### src/rtl/pipe_exc_ctrl.sv
// pipe_exc_ctrl -- exception and interrupt controller for the pipelined CPU.
// Chooses the IF-stage PC source (npc / EPC / exception base), owns the CP0
// Status, Cause and EPC registers, runs the interrupt handshake and cancels
// the instructions that a redirect kills.
// Optional feature: define EXC_OVF_EN to build the EXE-stage overflow source
// (Status/Cause handling for ovf and the cancel_exe output).
`timescale 1ns/1ps
module pipe_exc_ctrl #(
  parameter logic [31:0] EXC_BASE = 32'h0000_0008
) (
  input  logic        clk,
  input  logic        rst,
  input  logic        stall,
  input  logic        intr,
  output logic        inta,
  input  logic [31:0] pc_id,
  input  logic [31:0] pc_exe,
  input  logic        bd_id,
  input  logic        bd_exe,
  input  logic        sys_id,
  input  logic        unimpl_id,
  input  logic        eret_id,
  input  logic        ovf_exe,
  input  logic        mtc0_id,
  input  logic [4:0]  c0_waddr,
  input  logic [31:0] c0_wdata,
  input  logic [4:0]  c0_raddr,
  output logic [31:0] c0_rdata,
  output logic [1:0]  selpc,
  output logic [31:0] epc,
  output logic        cancel_id,
  output logic        cancel_exe
);

  localparam logic [4:0] ADDR_STATUS = 5'd12;
  localparam logic [4:0] ADDR_CAUSE  = 5'd13;
  localparam logic [4:0] ADDR_EPC    = 5'd14;

  localparam logic [4:0] CODE_INT    = 5'd0;
  localparam logic [4:0] CODE_SYS    = 5'd8;
  localparam logic [4:0] CODE_UNIMPL = 5'd10;
  localparam logic [4:0] CODE_OVF    = 5'd12;

  localparam logic [1:0] SEL_NPC  = 2'b00;
  localparam logic [1:0] SEL_EPC  = 2'b01;
  localparam logic [1:0] SEL_BASE = 2'b10;

  // Without the overflow source, the ovf enable bit of every nibble is absent.
`ifdef EXC_OVF_EN
  localparam logic [11:0] STATUS_MASK = 12'hFFF;
`else
  localparam logic [11:0] STATUS_MASK = 12'h777;
`endif

  typedef enum logic {
    ST_RUN   = 1'b0,
    ST_REDIR = 1'b1
  } state_t;

  state_t      state;
  logic [11:0] status;
  logic [31:0] cause;

  logic        req_ovf;
  logic        req_unimpl;
  logic        req_sys;
  logic        req_int;
  logic        any_req;
  logic        in_run;
  logic        take;
  logic        do_eret;
  logic [4:0]  exc_code;
  logic        exc_bd;
  logic [31:0] exc_pc;
  logic [31:0] exc_epc;

  // The handler base lives in the IF stage; the overflow inputs are only
  // consumed when that source is built.
  logic unused_inputs;
`ifdef EXC_OVF_EN
  assign unused_inputs = ^EXC_BASE;
`else
  assign unused_inputs = ^{EXC_BASE, ovf_exe, pc_exe, bd_exe};
`endif

  // Gate every source with its current enable and resolve priority.
  always_comb begin
    // NOTE: every signal gets a default first, so no path can infer a latch.
    req_ovf    = 1'b0;
`ifdef EXC_OVF_EN
    req_ovf    = ovf_exe & status[3];
`endif
    req_unimpl = unimpl_id & status[2];
    req_sys    = sys_id    & status[1];
    req_int    = intr      & status[0];
    any_req    = req_ovf | req_unimpl | req_sys | req_int;

    exc_code   = CODE_INT;
    exc_bd     = bd_id;
    exc_pc     = pc_id;
`ifdef EXC_OVF_EN
    if (req_ovf) begin
      exc_code = CODE_OVF;
      exc_bd   = bd_exe;
      exc_pc   = pc_exe;
    end else
`endif
    if (req_unimpl) begin
      exc_code = CODE_UNIMPL;
    end else if (req_sys) begin
      exc_code = CODE_SYS;
    end

    // A delay-slot instruction restarts at its branch.
    exc_epc    = exc_bd ? (exc_pc - 32'd4) : exc_pc;
  end

  assign in_run  = (state == ST_RUN);
  assign take    = in_run & any_req;
  assign do_eret = in_run & ~any_req & eret_id;

  // PC source: redirect beats eret; REDIR falls through to the normal npc.
  always_comb begin
    selpc = SEL_NPC;
    if (take) begin
      selpc = SEL_BASE;
    end else if (do_eret) begin
      selpc = SEL_EPC;
    end
  end

  // In REDIR the slot fetched before the redirect is killed as well.
  assign cancel_id = take | ~in_run;

`ifdef EXC_OVF_EN
  assign cancel_exe = take & req_ovf;
`else
  assign cancel_exe = 1'b0;
`endif

  // The acknowledge only fires when the interrupt is the winning source and
  // the acceptance actually commits.
  assign inta = take & ~stall & req_int & ~req_sys & ~req_unimpl & ~req_ovf;

  // mfc0 read port.
  always_comb begin
    c0_rdata = 32'd0;
    case (c0_raddr)
      ADDR_STATUS: c0_rdata = {20'd0, status};
      ADDR_CAUSE:  c0_rdata = cause;
      ADDR_EPC:    c0_rdata = epc;
      default:     c0_rdata = 32'd0;
    endcase
  end

  // FSM and CP0 registers; nothing commits while the pipeline is stalled.
  always_ff @(posedge clk or posedge rst) begin
    // NOTE: sequential state uses <= so every register samples pre-edge values.
    if (rst) begin
      state  <= ST_RUN;
      status <= 12'd0;
      cause  <= 32'd0;
      epc    <= 32'd0;
    end else if (!stall) begin
      case (state)
        ST_RUN: begin
          if (take) begin
            state  <= ST_REDIR;
            epc    <= exc_epc;
            cause  <= {exc_bd, 24'd0, exc_code, 2'b00};
            status <= (status << 4) & STATUS_MASK;
          end else if (do_eret) begin
            status <= {4'd0, status[11:4]};
          end else if (mtc0_id) begin
            case (c0_waddr)
              ADDR_STATUS: status <= c0_wdata[11:0] & STATUS_MASK;
              ADDR_CAUSE:  cause  <= c0_wdata;
              ADDR_EPC:    epc    <= c0_wdata;
              default:     ;
            endcase
          end
        end
        ST_REDIR: begin
          state <= ST_RUN;
        end
        default: begin
          state <= ST_RUN;
        end
      endcase
    end
  end

endmodule

### config.mk
export PLATFORM = ihp-sg13g2
export DESIGN_NAME = pipe_exc_ctrl
export DESIGN_NICKNAME = d
export VERILOG_FILES = /design/src/rtl/pipe_exc_ctrl.sv
export SDC_FILE = /design/constraint.sdc
export NUM_CORES = 1
export LEC_CHECK = 0
export BUFFER_PORTS_ARGS = -buffer_cell sg13g2_buf_2
export CORE_UTILIZATION = 50
export CTS_CLUSTER_DIAMETER = 200
export DETAILED_ROUTE_END_ITERATION = 6
export GPL_ROUTABILITY_DRIVEN = 0
export PLACE_DENSITY = 0.79
export SETUP_SLACK_MARGIN = 0.3
export SLEW_MARGIN = 10
export SYNTH_ARGS = -nofsm -noshare
export SYNTH_HDL_FRONTEND = slang
export SYNTH_SLANG_ARGS = --single-unit
### constraint.sdc
create_clock -name clk -period 3.3 [get_ports clk]
set_input_delay 0.33 -clock clk [delete_from_list [all_inputs] [get_ports clk]]
set_output_delay 0.33 -clock clk [all_outputs]
set_load 0.05 [all_outputs]
### ihp-sg13g2_excerpts/config.mk
# Some lines of ihp-sg13g2/config.mk
# A value set with ?= is a default, which the design's own settings replace.
export DONT_USE_CELLS += \
sg13g2_lgcp_1 \
sg13g2_sighold \
sg13g2_slgcp_1 \
sg13g2_dfrbp_2
export CORE_MARGIN ?= 17.5
export PLACE_DENSITY ?= 0.65
export MIN_ROUTING_LAYER    ?= Metal2
export MAX_ROUTING_LAYER    ?= Metal5
### ihp-sg13g2_excerpts/tech.lef
# Some lines of ihp-sg13g2/lef/sg13g2_tech.lef
LAYER Metal1
  TYPE ROUTING ;
  DIRECTION HORIZONTAL ;
  PITCH 0.42 ;
  WIDTH 0.16 ;
END Metal1
LAYER Metal2
  TYPE ROUTING ;
  DIRECTION VERTICAL ;
  PITCH 0.48 ;
  WIDTH 0.20 ;
END Metal2
LAYER Metal3
  TYPE ROUTING ;
  DIRECTION HORIZONTAL ;
  PITCH 0.42 ;
  WIDTH 0.20 ;
END Metal3
LAYER Metal4
  TYPE ROUTING ;
  DIRECTION VERTICAL ;
  PITCH 0.48 ;
  WIDTH 0.20 ;
END Metal4
LAYER Metal5
  TYPE ROUTING ;
  DIRECTION HORIZONTAL ;
  PITCH 0.42 ;
  WIDTH 0.20 ;
END Metal5
# Some lines of ihp-sg13g2/lef/sg13g2_stdcell.lef
SITE CoreSite
  CLASS CORE ;
  SIZE 0.48 BY 3.78 ;
END CoreSite
### ihp-sg13g2_excerpts/setRC.tcl
# Some lines of ihp-sg13g2/setRC.tcl
# kohm/um and pF/um, for estimates until the routed wires are extracted.
set_layer_rc -layer Metal2 -resistance 2.53519E-03 -capacitance 1.69121E-04
set_layer_rc -layer Metal3 -resistance 1.54329E-03 -capacitance 1.82832E-04
set_layer_rc -layer Metal4 -resistance 6.31424E-04 -capacitance 1.66454E-04
set_layer_rc -layer Metal5 -resistance 6.84051E-04 -capacitance 8.57431E-05
set_wire_rc -signal -resistance 2.07259E-03 -capacitance 1.73072E-04
set_wire_rc -clock -resistance 2.48603E-03 -capacitance 1.44812E-04
### ihp-sg13g2_excerpts/cells.lib
/* An excerpt, not the whole library; the values are those that the flow read. It holds, for a
   selection of cell families, the type with the most instances after synthesis of run 1. It also
   covers part of the worst setup path after layout of run 1. Some of that path's arcs have their
   delay table, in full. The other tables are samples, cut to their first index points. Everything
   else is left out. */
/* ihp-sg13g2/lib/sg13g2_stdcell_typ_1p20V_25C.lib */
library (sg13g2_stdcell_typ_1p20V_25C) {
  delay_model : table_lookup;
  capacitive_load_unit (1,pf);
  leakage_power_unit : "1pW";
  time_unit : "1ns";
  voltage_unit : "1V";
  nom_temperature : 25;
  nom_voltage : 1.2;
  operating_conditions (sg13g2_stdcell_typ_1p20V_25C) {
    process : 1;
    temperature : 25;
    voltage : 1.2;
  }
  power_lut_template (POWER_7x7ds1) {
    variable_1 : input_transition_time;
    variable_2 : total_output_net_capacitance;
  }
  lu_table_template (TIMING_DELAY_7x7ds1) {
    variable_1 : input_net_transition;
    variable_2 : total_output_net_capacitance;
  }
  power_lut_template (passive_POWER_7x1ds1) {
    variable_1 : input_transition_time;
  }
  cell (sg13g2_and2_1) {
    area : 9.072;
    pin (X) {
      direction : "output";
      function : "(A*B)";
      max_capacitance : 0.3;
      timing () {
        related_pin : "B";
        timing_sense : positive_unate;
        timing_type : combinational;
        cell_rise (TIMING_DELAY_7x7ds1) {
          index_1 ("0.0186, 0.0966, 0.174, 0.3294, 0.6408, 1.263, 2.5074");
          index_2 ("0.001, 0.0234, 0.039, 0.0648, 0.108, 0.18, 0.3");
          values ( \
            "0.0708644, 0.139707, 0.183297, 0.254913, 0.374553, 0.573992, 0.906072", \
            "0.101782, 0.171414, 0.21506, 0.286705, 0.406499, 0.60576, 0.938076", \
            "0.12286, 0.19369, 0.237393, 0.309169, 0.428788, 0.628273, 0.960245", \
            "0.153264, 0.226618, 0.270243, 0.341977, 0.461873, 0.661303, 0.993491", \
            "0.194895, 0.275986, 0.319144, 0.390797, 0.510158, 0.709518, 1.04161", \
            "0.249501, 0.343695, 0.388548, 0.460117, 0.57928, 0.778562, 1.11102", \
            "0.321032, 0.436225, 0.485923, 0.559083, 0.679413, 0.879465, 1.2122" \
          );
        }
      }
    }
    pin (A) {
      direction : "input";
      capacitance : 0.00254256;
      rise_capacitance : 0.00254437;
      fall_capacitance : 0.00254074;
    }
    pin (B) {
      direction : "input";
      capacitance : 0.00253612;
      rise_capacitance : 0.0025895;
      fall_capacitance : 0.00248274;
    }
  }
  cell (sg13g2_buf_2) {
    area : 9.072;
    pin (X) {
      direction : "output";
      function : "A";
      max_capacitance : 0.6;
      timing () {
        related_pin : "A";
        timing_sense : positive_unate;
        timing_type : combinational;
        cell_fall (TIMING_DELAY_7x7ds1) {
          index_1 ("0.0186, 0.0966, 0.174, 0.3294, 0.6408, 1.263, 2.5074");
          index_2 ("0.001, 0.0468, 0.078, 0.1296, 0.216, 0.36, 0.6");
          values ( \
            "0.0610477, 0.122568, 0.157706, 0.215185, 0.311077, 0.470558, 0.736255", \
            "0.0973287, 0.160149, 0.195372, 0.252816, 0.348678, 0.508213, 0.773823", \
            "0.121182, 0.185907, 0.221283, 0.278717, 0.374545, 0.533945, 0.799671", \
            "0.154834, 0.224317, 0.259635, 0.317004, 0.4127, 0.572011, 0.837483", \
            "0.200369, 0.278554, 0.314848, 0.371552, 0.466412, 0.625818, 0.890958", \
            "0.25536, 0.348347, 0.386094, 0.442896, 0.537948, 0.696205, 0.961124", \
            "0.323575, 0.436744, 0.478766, 0.539276, 0.635419, 0.794093, 1.05872" \
          );
        }
      }
    }
    pin (A) {
      direction : "input";
      capacitance : 0.00261926;
      rise_capacitance : 0.002663;
      fall_capacitance : 0.00257552;
    }
  }
  cell (sg13g2_dfrbpq_1) {
    area : 48.9888;
    cell_leakage_power : 510.516;
    pin (Q) {
      direction : "output";
      function : "IQ";
      max_capacitance : 0.3;
    }
    pin (CLK) {
      direction : "input";
      capacitance : 0.00276968;
      rise_capacitance : 0.00296935;
      fall_capacitance : 0.00253673;
      internal_power () {
        rise_power (passive_POWER_7x1ds1) {
          index_1 ("0.0186, 0.0966, 0.174");
          values ( \
            "0.0110468, 0.0106605, 0.0106869" \
          );
        }
      }
    }
    pin (D) {
      direction : "input";
      capacitance : 0.00141962;
      rise_capacitance : 0.00140953;
      fall_capacitance : 0.00142972;
    }
    pin (RESET_B) {
      direction : "input";
      capacitance : 0.00508666;
      rise_capacitance : 0.00509659;
      fall_capacitance : 0.00507838;
    }
    ff (IQ,IQN) {
      clear : "RESET_B'";
      clocked_on : "CLK";
      next_state : "D";
    }
  }
  cell (sg13g2_nand2_1) {
    area : 7.2576;
    cell_leakage_power : 81.2456;
    pin (Y) {
      direction : "output";
      function : "!(A*B)";
      max_capacitance : 0.3;
    }
    pin (A) {
      direction : "input";
      capacitance : 0.00288593;
      rise_capacitance : 0.00292764;
      fall_capacitance : 0.00284422;
    }
    pin (B) {
      direction : "input";
      capacitance : 0.00297812;
      rise_capacitance : 0.00309603;
      fall_capacitance : 0.0028602;
    }
  }
  cell (sg13g2_o21ai_1) {
    area : 9.072;
    cell_leakage_power : 126.64;
    pin (Y) {
      direction : "output";
      function : "!((A1+A2)*B1)";
      max_capacitance : 0.3;
      internal_power () {
        related_pin : "B1";
        rise_power (POWER_7x7ds1) {
          index_1 ("0.0186, 0.0966");
          index_2 ("0.001, 0.0234, 0.039");
          values ( \
            "0.00172614, 0.00224959, 0.00224182", \
            "0.00156982, 0.00200902, 0.00204874" \
          );
        }
      }
    }
    pin (A1) {
      direction : "input";
      capacitance : 0.00337155;
      rise_capacitance : 0.00346418;
      fall_capacitance : 0.00327892;
    }
    pin (A2) {
      direction : "input";
      capacitance : 0.0033406;
      rise_capacitance : 0.00352754;
      fall_capacitance : 0.00315366;
    }
    pin (B1) {
      direction : "input";
      capacitance : 0.00320963;
      rise_capacitance : 0.00329962;
      fall_capacitance : 0.00311964;
    }
  }
}
-- The excerpt's cells in the synthesized netlist of run 1
- instances and area (library cell ; count ; area (um2)):
    nand2_1 ; 88 ; 638.7
    o21ai_1 ; 80 ; 725.8
    dfrbpq_1 ; 74 ; 3625.2
    buf_2 ; 18 ; 163.3
    and2_1 ; 5 ; 45.4
    types not in the excerpt (29) ; 261 ; 2785.4
    all cells ; 526 ; 7983.7

-- Worst setup path after layout of run 1, arc by arc
With extracted wires. A load is pins plus wire; the timer also models wire resistance, so a delay can differ from the table's value at that load.
- path kind: input to output
- arrival at the input port: 0.3300 ns
- arc by arc (library cell ; arc ; transitions ; wire delay to the input (ns) ; input slew (ns) ; load (pF) ; arc delay (ns)):
    buf_2 ; A -> X ; fall -> fall ; 0.0000 ; 0.0001 ; 0.0028 ; 0.0548
    nand3b_1 ; A_N -> Y ; fall -> fall ; 0.0000 ; 0.0176 ; 0.0077 ; 0.1169
    nor2_1 ; B -> Y ; fall -> rise ; 0.0001 ; 0.0869 ; 0.0154 ; 0.1473
    and2_1 ; B -> X ; rise -> rise ; 0.0002 ; 0.1472 ; 0.0585 ; 0.2833
    buf_1 ; A -> X ; rise -> rise ; 0.0012 ; 0.2428 ; 0.0391 ; 0.2280
    buf_1 ; A -> X ; rise -> rise ; 0.0003 ; 0.1654 ; 0.0427 ; 0.2216
    a22oi_1 ; A2 -> Y ; rise -> fall ; 0.0014 ; 0.1794 ; 0.0046 ; 0.1186
    inv_1 ; A -> Y ; fall -> rise ; 0.0000 ; 0.0701 ; 0.0039 ; 0.0435
    buf_2 ; A -> X ; rise -> rise ; 0.0000 ; 0.0334 ; 0.0544 ; 0.1433
- arrival time: 1.6920 ns
- required time: 2.9700 ns
- path slack: 1.2780 ns

==> results of run 1 <==
-- logic make-up (layout without fill, tap and decap cells) --
logic type | count (synthesis) | count (layout)
mux | 22 | 22
xor+xnor | 24 | 24
buf+inv | 84 | 268
flops | 74 | 74
simple gates | 164 | 164
other cells | 1 | 1
compound gates | 157 | 157
-- per-stage QoR --
stage / utilization / total power, mW
floorplan: - / 2.952
global placement: 0.5945 / 3.313
detailed placement: 0.5945 / 3.360
CTS: 0.6216 / 3.974
global route: 0.6216 / 4.168
finish: 0.6216 / 3.970
-- area by class of cell --
cell class                 count  area [um^2]
clock buffer                  17        391.9
inverter                      44        239.5
tie                            1        7.258
fill                         849         5937
sequential                    74         3625
multi-input combinational    367         3723
clock inverter                 6        32.66
timing repair buffer         201         1731
-- cells in the mapped netlist (13+ instances only) --
cell type / number
buf_2: 18
inv_1: 44
nand2_1: 88
dfrbpq_1: 74
a21oi_1: 22
a21o_1: 13
mux2_1: 22
o21ai_1: 80
a22oi_1: 39
buf_1: 14
nor2_1: 20
xnor2_1: 15
-- worst reg2reg max path, delay by kind of cell, from the launching register on --
family	cells	stage delay, ns
AO/OA/AOI/OAI	5	1.07
buffers and inverters	2	0.46
flip-flops	1	0.21
AND/OR/NAND/NOR	1	0.09
-- report_power, final --
group | total (mW) | internal [mW] | switching, mW
clock | 0.617 | 0.371 | 0.246
combinational | 1.35 | 0.449 | 0.905
sequential | 2.00 | 1.81 | 0.186
-- flip-flops by register name, summed over array words and instances (netlist names) --
signal	count
cause	32
epc	32
status	9
state	1
-- metal layers --
metal	GRT usage	vias up	part of all wire
Metal5	0	-	0
Metal4	0.003497	0	0.043
Metal2	0.2593	1980	0.53
Metal1	-	2216	-
Metal3	0.1558	117	0.43
-- final timing paths --
kind	startpoint	endpoint	slack, ns	cells past startpoint
max in group asynchronous	rst	cause[13]$_DFFE_PP0P_	2.18	5
min	c0_wdata[19]	cause[19]$_DFFE_PP0P_	0.18	3
min in group asynchronous	rst	cause[1]$_DFFE_PP0P_	0.31	2
min reg2reg	cause[15]$_DFFE_PP0P_	cause[15]$_DFFE_PP0P_	0.28	2
max	c0_raddr[4]	c0_rdata[11]	1.28	9
max reg2reg	status[2]$_DFFE_PP0P_	epc[18]$_DFFE_PP0P_	1.35	8
==> flow_summary_export.csv, run 1 <==
group,metric,value,unit
outcome,outcome,"complete, but fails checks",
outcome,violations,"max-fanout violations",
clocking,clk_path_buf_depth,2,
yosys,synth_top_area_frac,0.4541,
critical_path,slowest_delay,0.28,ns
yosys,synth_xor_area_frac,0.04363,
clocking,ctsHoldBuffers,0,
detailed_routing,drt_iter0_markers,287,
clocking,cts.clk_slew.worst_paths,0.03,ns
cells_and_area,drive_above_1_share,0.2465,
timing,finClkSkew,0.004127,ns
floorplan,num_rows,33,
detailed_routing,routed_wl,19.35,mm
timing,period_share,0.6127,
power,leakage,428.4,nW
global_route,grt_antenna_before_repair,0,
critical_path,critPathTopFamily,"buffers and inverters",
critical_path,crit_fanout,8,
timing,setup_ws,1.278,ns
floorplan,core,15690,um^2
clocking,cts_tree,"done",
cells_and_area,final_nets,823,
timing,setup_viol,0,
place,placed_area,9326,um^2
timing,worst_slew_margin_rel,0.8402,
detailed_routing,antenna_left,0,
detailed_routing,dr_wl_metal4,825,um
floorplan,die_y,161.4,um
detailed_routing,wire_per_inst,27.25,um
yosys,synthesis.instances,526,
timing,tns,0,ns
timing,drv_fanout,1,
yosys,synth_compound_area_frac,0.1950,
detailed_routing,metal2_length,10.21,mm
yosys,synthesis.area,7985,um^2
hold_path,min_path_type,"in -> reg",
detailed_routing,drcViolationCount,0,
timing,worstMarginPinSlew,0.4008,ns
place,port_buffers,150,
global_route,track_usage,0.1015,
clocking,htree_levels,4,
global_route,gr-total-overflow,0,
global_route,grt_max_degree,17,
place,dp.cells,687,
cells_and_area,area_delta_synth_final,22.11,%
yosys,ys_ff_latch,74,
critical_path,slowest_stage,"and2_1",
critical_path,crit_type,"in -> out",
global_route,grt_pass1_vias,4450,
cells_and_area,fin_area,9751,um^2
clocking,cts_buffers,17,
yosys,ys.flop_type,"dfrbpq_1",
floorplan,nWellTaps,0,
power,peakVddDrop,0.01044,V
global_route,grt_pass1_wl,30.03,mm
critical_path,worstPathRequired,2.97,ns
critical_path,startpoint_type,"input pin",
cells_and_area,layout_common_cells,"150 x buf_2, 88 x nand2_1, 80 x o21ai_1, 74 x dfrbpq_1, 51 x buf_1",
cells_and_area,final_common_cell,"buf_2",
critical_path,crit_path_end_kind,"primary output",
timing,fmax,0.4946,GHz
cells_and_area,stdcell_count,710,
power,power_density,407.2,nW/um^2
clocking,cts_num_sinks,74,
floorplan,ioPinCount,186,
clocking,root_buffer,"buf_4",
floorplan,fp.dieArea,26040,um^2
cells_and_area,antenna_cells,0,
yosys,synth_cell_types,34,
clocking,clock_latency,0.33,ns
yosys,synth_fp_nets,643,
yosys,ys_warn_count,1,
detailed_routing,metal3WireLength,8.305,mm
run,maxCapViolCount,0,
yosys,synth_comb_area_leader,"compound AO/OA/AOI/OAI gates",
yosys,yosysSeqAreaShare,0.4541,
clocking,cts_setup_buffers,0,
floorplan,start_util,0.5090,
timing,rsz0062_at_grt,"false",
timing,maxSlewViolCount,0,
detailed_routing,viasPerCell,6.075,
yosys,netlist_top_cells_area,"dfrbpq_1 45%, o21ai_1 9.1%, nand2_1 8.0%, a22oi_1 5.3%, mux2_1 5.0%",
place,dpl.hpwl,15.94,mm
critical_path,crit_chain,"buf_2 -> nand3b_1 -> nor2_1 -> and2_1 -> buf_1 -> buf_1 -> a22oi_1 -> inv_1 -> buf_2",
place,dp_slack,1.170,ns
clocking,post_cts_resize_count,0,
yosys,synth_area_leader_cell,"dfrbpq_1",
timing,final_hold_viol_count,0,
timing,fin_hold_ws,0.1780,ns
timing,min_period,2.022,ns
yosys,synth-simple-area-share,0.1775,
yosys,avgSynthCellArea,15.18,um^2
floorplan,die_w,161.4,um
critical_path,crit_buf_inv,5,
detailed_routing,dr.pass1.iters,4,
critical_path,arrival,1.69,ns
yosys,synthMuxAreaShare,0.05000,
detailed_routing,vias,4313,
Power figures use the tool's default switching activity.
==> run 2, diff against run 1 <==
--- a/config.mk
+++ b/config.mk
@@ -6,11 +6,11 @@
 export NUM_CORES = 1
 export LEC_CHECK = 0
 export BUFFER_PORTS_ARGS = -buffer_cell sg13g2_buf_2
-export CORE_UTILIZATION = 50
+export CORE_UTILIZATION = 46
 export CTS_CLUSTER_DIAMETER = 200
 export DETAILED_ROUTE_END_ITERATION = 6
 export GPL_ROUTABILITY_DRIVEN = 0
-export PLACE_DENSITY = 0.79
+export PLACE_DENSITY = 0.76
 export SETUP_SLACK_MARGIN = 0.3
 export SLEW_MARGIN = 10
 export SYNTH_ARGS = -nofsm -noshare
==> constraint.sdc (replaced) <==
create_clock -name clk -period 1.79 [get_ports clk]
set_input_delay 0.179 -clock clk [delete_from_list [all_inputs] [get_ports clk]]
set_output_delay 0.179 -clock clk [all_outputs]
set_load 0.05 [all_outputs]
==> run 2 against run 1 <==
The run still ends with max-fanout violations unresolved. Count of clock-buffer cells in the layout stayed put. Largest power group unchanged. Register-to-register slack worse by 1.1 ns. Largest cell class unchanged. Sequential power is 85% higher. Core utilization is 1.3 points lower. Final cell count is 5.9% higher.
==> flow_summary_export.csv, run 2 (synthesized netlist as in run 1, its figures left out) <==
group,metric,value,unit
timing,worstMarginPinSlew,0.2955,ns
outcome,violations,"max-fanout violations",
timing,setup_ws,0.2456,ns
global_route,grt_antenna_before_repair,0,
cells_and_area,antenna_cells,0,
critical_path,crit_fanout,4,
run,maxCapViolCount,0,
floorplan,die_w,166.8,um
timing,final_hold_viol_count,0,
critical_path,crit_buf_inv,14,
critical_path,crit_path_end_kind,"flip-flop",
place,dp_slack,0.1924,ns
cells_and_area,area_delta_synth_final,28.36,%
timing,finClkSkew,0.003908,ns
detailed_routing,dr.pass1.iters,4,
outcome,outcome,"complete, but fails checks",
detailed_routing,antenna_left,0,
clocking,htree_levels,4,
clocking,cts_buffers,17,
timing,rsz0062_at_grt,"true",
timing,min_period,1.544,ns
detailed_routing,wire_per_inst,27.89,um
floorplan,core,16840,um^2
timing,tns,0,ns
global_route,track_usage,0.1000,
floorplan,fp.dieArea,27810,um^2
floorplan,die_y,166.8,um
clocking,cts.clk_slew.worst_paths,0.03,ns
global_route,gr-total-overflow,0,
critical_path,arrival,1.76,ns
critical_path,slowest_stage,"dfrbpq_2",
cells_and_area,final_common_cell,"buf_2",
cells_and_area,final_nets,865,
timing,worst_slew_margin_rel,0.8821,
timing,period_share,0.8628,
timing,fmax,0.6475,GHz
power,power_density,741.9,nW/um^2
critical_path,startpoint_type,"flip-flop",
global_route,grt_pass1_wl,31.63,mm
detailed_routing,drcViolationCount,0,
cells_and_area,stdcell_count,752,
floorplan,start_util,0.4741,
floorplan,num_rows,34,
global_route,grt_max_degree,17,
critical_path,critPathTopFamily,"buffers and inverters",
clocking,clk_path_buf_depth,2,
detailed_routing,viasPerCell,6.158,
detailed_routing,vias,4631,
critical_path,crit_chain,"a22oi_1 -> buf_1 -> buf_1 -> buf_1 -> buf_1 -> buf_1 -> buf_1 -> buf_1 -> buf_1 -> buf_1 -> buf_1 -> buf_1 -> buf_1 -> buf_2 -> buf_1 -> nor2_2 -> a21oi_2 -> o21ai_1",
timing,drv_fanout,1,
cells_and_area,largestRegisters,"cause (32), epc (32), status (9)",
floorplan,ioPinCount,186,
timing,setup_viol,0,
clocking,clock_latency,0.33,ns
detailed_routing,drt_iter0_markers,328,
clocking,cts_num_sinks,74,
detailed_routing,routed_wl,20.97,mm
global_route,grt_pass1_vias,4641,
floorplan,nWellTaps,0,
cells_and_area,layout_common_cells,"163 x buf_2, 87 x nand2_1, 80 x o21ai_1, 71 x buf_1, 70 x dfrbpq_1",
power,leakage,475.5,nW
place,port_buffers,150,
hold_path,min_path_type,"in -> reg",
place,dpl.hpwl,16.72,mm
critical_path,crit_top_cell,"buf_1",
place,dp.cells,699,
clocking,root_buffer,"buf_4",
cells_and_area,drive_above_1_share,0.2819,
power,peakVddDrop,0.01079,V
critical_path,slowest_delay,0.20,ns
critical_path,worstPathRequired,2.01,ns
clocking,cts_tree,"done",
timing,maxSlewViolCount,0,
critical_path,crit_type,"reg -> reg",
## run 2: final timing paths
kind | from | end | slack [ns] | cells after the start
max reg2reg | status[1]$_DFFE_PP0P_ | cause[5]$_DFFE_PP0P_ | 0.25 | 18
min | c0_wdata[12] | cause[12]$_DFFE_PP0P_ | 0.03 | 3
min reg2reg | cause[16]$_DFFE_PP0P_ | cause[16]$_DFFE_PP0P_ | 0.28 | 2
max | status[1]$_DFFE_PP0P_ | cause[5]$_DFFE_PP0P_ | 0.25 | 18
min in group asynchronous | rst | state$_DFFE_PP0N_ | 0.11 | 2
max in group asynchronous | rst | cause[3]$_DFFE_PP0P_ | 1.19 | 4
## run 2: routing by layer
layer / wire, um / vias to the layer above / track usage / share of wire
Metal2: 11170 / 2166 / 0.2611 / 0.53
Metal5: 0 / - / 0 / 0
Metal4: 1001 / 0 / 0.004893 / 0.048
Metal3: 8805 / 159 / 0.1481 / 0.42
Metal1: - / 2306 / - / -
## run 2: stage by stage
stage / utilization / power (mW) / cell area, um^2 / hold WS, ns
final: 0.6086 / 7.604 / 10250 / 0.02874
after global routing: 0.6086 / 7.975 / 10250 / 0.0009897
after CTS: 0.5943 / 7.469 / 10010 / 0.01392
after detailed placement: 0.5604 / 6.243 / 9439 / 0.2766
after global placement: 0.5604 / 6.152 / 9439 / 0.2714
after floorplan: - / 5.437 / 7987 / 0.2625
## run 2: tightest hold or removal path, stage by stage
cell and delay [ns]:
buf_2 0.07, nand2_1 0.04, o21ai_1 0.05
## run 2: what timing repair did
action                     CTS  global route
gates resized for setup     12            27
cloned                       0             0
pin swaps                    1             6
hold endpoints to repair     0             2
setup buffers               14            14
hold buffers                 0             2
setup endpoints to repair   41            75
## run 2: layout make-up
class	count	area, um^2
Multi-Input combinational cell	367	3772
Tie cell	1	7.258
Inverter	44	248.6
Clock inverter	6	32.66
Fill cell	915	6592
Timing Repair Buffer	243	2165
Sequential cell	74	3632
Clock buffer	17	391.9
## run 2: where the power goes
group          total, mW  internal [mW]  switching (mW)
Combinational       2.77           1.00            1.77
Sequential          3.70           3.35           0.349
Clock               1.14          0.683           0.454
Total               7.60           5.04            2.57
==> run 3, diff against run 2 <==
--- a/config.mk
+++ b/config.mk
@@ -10,7 +10,7 @@
 export CTS_CLUSTER_DIAMETER = 200
 export DETAILED_ROUTE_END_ITERATION = 6
 export GPL_ROUTABILITY_DRIVEN = 0
-export PLACE_DENSITY = 0.76
+export PLACE_DENSITY = 0.78
 export SETUP_SLACK_MARGIN = 0.3
 export SLEW_MARGIN = 10
 export SYNTH_ARGS = -nofsm -noshare
==> run 3 against run 2 <==
The run still ends with max-fanout violations unresolved. Sequential share of layout area rose by 0.58 points. Count of clock-buffer cells in the layout did not move. Clock power barely moved. Worst hold slack improved by 0.0046 ns. Critical path type is now reg -> out. Final area fell by 1.7%. Via count fell by 2.3%. Fmax rose by 4.5%.
==> flow_summary_export.csv, run 3 (synthesized netlist as in run 1, its figures left out) <==
group,metric,value,unit
outcome,outcome,"complete, but fails checks",
outcome,violations,"max-fanout violations",
clocking,clk_path_buf_depth,2,
cells_and_area,layout_common_cells,"159 x buf_2, 87 x nand2_1, 80 x o21ai_1, 72 x dfrbpq_1, 61 x buf_1",
clocking,ctsHoldBuffers,0,
timing,drv_fanout,1,
critical_path,slowest_stage,"dfrbpq_1",
floorplan,fp.dieArea,27810,um^2
timing,rsz0062_at_grt,"true",
clocking,htree_levels,4,
timing,worstMarginPinSlew,0.3132,ns
cells_and_area,final_nets,850,
detailed_routing,antenna_left,0,
global_route,gr-total-overflow,0,
timing,worst_slew_margin_rel,0.8751,
power,peakVddDrop,0.01447,V
global_route,grt_max_degree,17,
detailed_routing,drt_iter0_markers,335,
floorplan,die_y,166.8,um
cells_and_area,final_common_cell,"buf_2",
timing,setup_viol,0,
floorplan,num_rows,34,
critical_path,crit_chain,"buf_1 -> a21o_2 -> inv_2 -> buf_4 -> buf_2 -> buf_4",
power,finalPower,7.538,mW
place,dpl.hpwl,17.05,mm
floorplan,core,16840,um^2
timing,period_share,0.8258,
clocking,cts_buffers,17,
critical_path,arrival,1.30,ns
timing,tns,0,ns
hold_path,hold_depth,3,
critical_path,crit_type,"reg -> out",
power,leakage,482.0,nW
cells_and_area,fillers,931,
hold_path,hp-start,"c0_wdata[29]",
place,placed_area,9446,um^2
hold_path,min_path_type,"in -> reg",
clocking,clock_latency,0.33,ns
global_route,grt_pass1_wl,31.69,mm
floorplan,start_util,0.4741,
critical_path,r2r_cells,8,
floorplan,ioPinCount,186,
critical_path,crit_top_cell,"buf_4",
power,power_density,748.1,nW/um^2
critical_path,startpoint_type,"flip-flop",
floorplan,nWellTaps,0,
global_route,track_usage,0.1009,
timing,maxSlewViolCount,0,
clocking,cts_tree,"done",
critical_path,worstPathRequired,1.61,ns
timing,final_hold_viol_count,0,
detailed_routing,vias,4523,
critical_path,crit_path_end_kind,"primary output",
critical_path,reg2reg_from,"status[2]$_DFFE_PP0P_",
global_route,grt_pass1_vias,4430,
detailed_routing,viasPerCell,6.137,
detailed_routing,dr.pass1.iters,4,
place,port_buffers,150,
run,maxCapViolCount,0,
critical_path,r2r_end,"epc[8]$_DFFE_PP0P_",
global_route,grt_antenna_before_repair,0,
detailed_routing,wire_per_inst,28.75,um
clocking,cts_num_sinks,74,
critical_path,rrSetupSlack,0.37,ns
cells_and_area,antenna_cells,0,
cells_and_area,final_util,0.5983,
detailed_routing,drcViolationCount,0,
clocking,cts.clk_slew.worst_paths,0.03,ns
floorplan,die_w,166.8,um
cells_and_area,area_delta_synth_final,26.18,%
clocking,root_buffer,"buf_4",
detailed_routing,routed_wl,21.19,mm
cells_and_area,largestRegisters,"cause (32), epc (32), status (9)",
timing,finClkSkew,0.003410,ns
timing,min_period,1.478,ns
timing,fmax,0.6765,GHz
critical_path,slowest_delay,0.22,ns
hold_path,holdPathEnd,"cause[29]$_DFFE_PP0P_",
cells_and_area,fin_area,10080,um^2
critical_path,crit_fanout,7,
cells_and_area,drive_above_1_share,0.2741,
-- run 3: layout make-up --
class | count | area, um^2 | area share
clock buffers | 17 | 391.9 | 0.03890
clock inverters | 6 | 32.66 | 0.003241
inverters | 44 | 248.6 | 0.02467
multi-input cells | 367 | 3738 | 0.3710
flip-flops and latches | 74 | 3629 | 0.3602
tie cells | 1 | 7.258 | 0.0007203
repair buffers | 228 | 2029 | 0.2013
-- run 3: per-stage QoR --
stage                     instances  hold slack [ns]  setup slack [ns]
after floorplan                 526           0.2625            0.5177
after global placement          699           0.2727            0.1947
after detailed placement        699           0.2780            0.1412
after CTS                       723          0.01604            0.2092
after global routing            737          0.01197            0.2110
final                           737          0.03337            0.3117
-- run 3: power breakdown --
| part | switching [mW] | internal (mW) |
|---|---|---|
| Combinational | 1.76 | 0.938 |
| Sequential | 0.357 | 3.35 |
| Clock | 0.457 | 0.683 |
| Total | 2.57 | 4.97 |
-- run 3: worst max-delay path: cells and delay by family (launching register included) --
family | cells | cell delay (ns)
AOI/OAI and AO/OA | 1 | 0.16
buffers and inverters | 5 | 0.59
DFF | 1 | 0.22
-- run 3: worst max path at each step --
stage,startpoint,to,slack [ns]
finish,state$_DFFE_PP0N_,selpc[1],0.31
floorplan,c0_raddr[4],c0_rdata[15],0.52
detailed placement,unimpl_id,status[9]$_DFFE_PP0P_,0.14
global route,status[0]$_DFFE_PP0P_,selpc[1],0.21
global placement,unimpl_id,epc[18]$_DFFE_PP0P_,0.19
CTS,status[2]$_DFFE_PP0P_,selpc[1],0.21
-- run 3: repair_timing --
| action | CTS | global route |
|---|---|---|
| pin swaps | 1 | 5 |
| gates resized for setup | 11 | 13 |
| endpoints found under the hold margin | 0 | 0 |
| endpoints found under the setup margin | 51 | 62 |
| gates cloned | 0 | 0 |
| setup buffers | 1 | 14 |
-- run 3: layer usage --
| layer | global-route usage | vias to the layer above | routed length (um) |
|---|---|---|---|
| Metal5 | 0 | - | 0 |
| Metal4 | 0.003425 | 0 | 1011 |
| Metal3 | 0.1430 | 161 | 8557 |
| Metal2 | 0.2732 | 2085 | 11620 |
| Metal1 | - | 2277 | - |
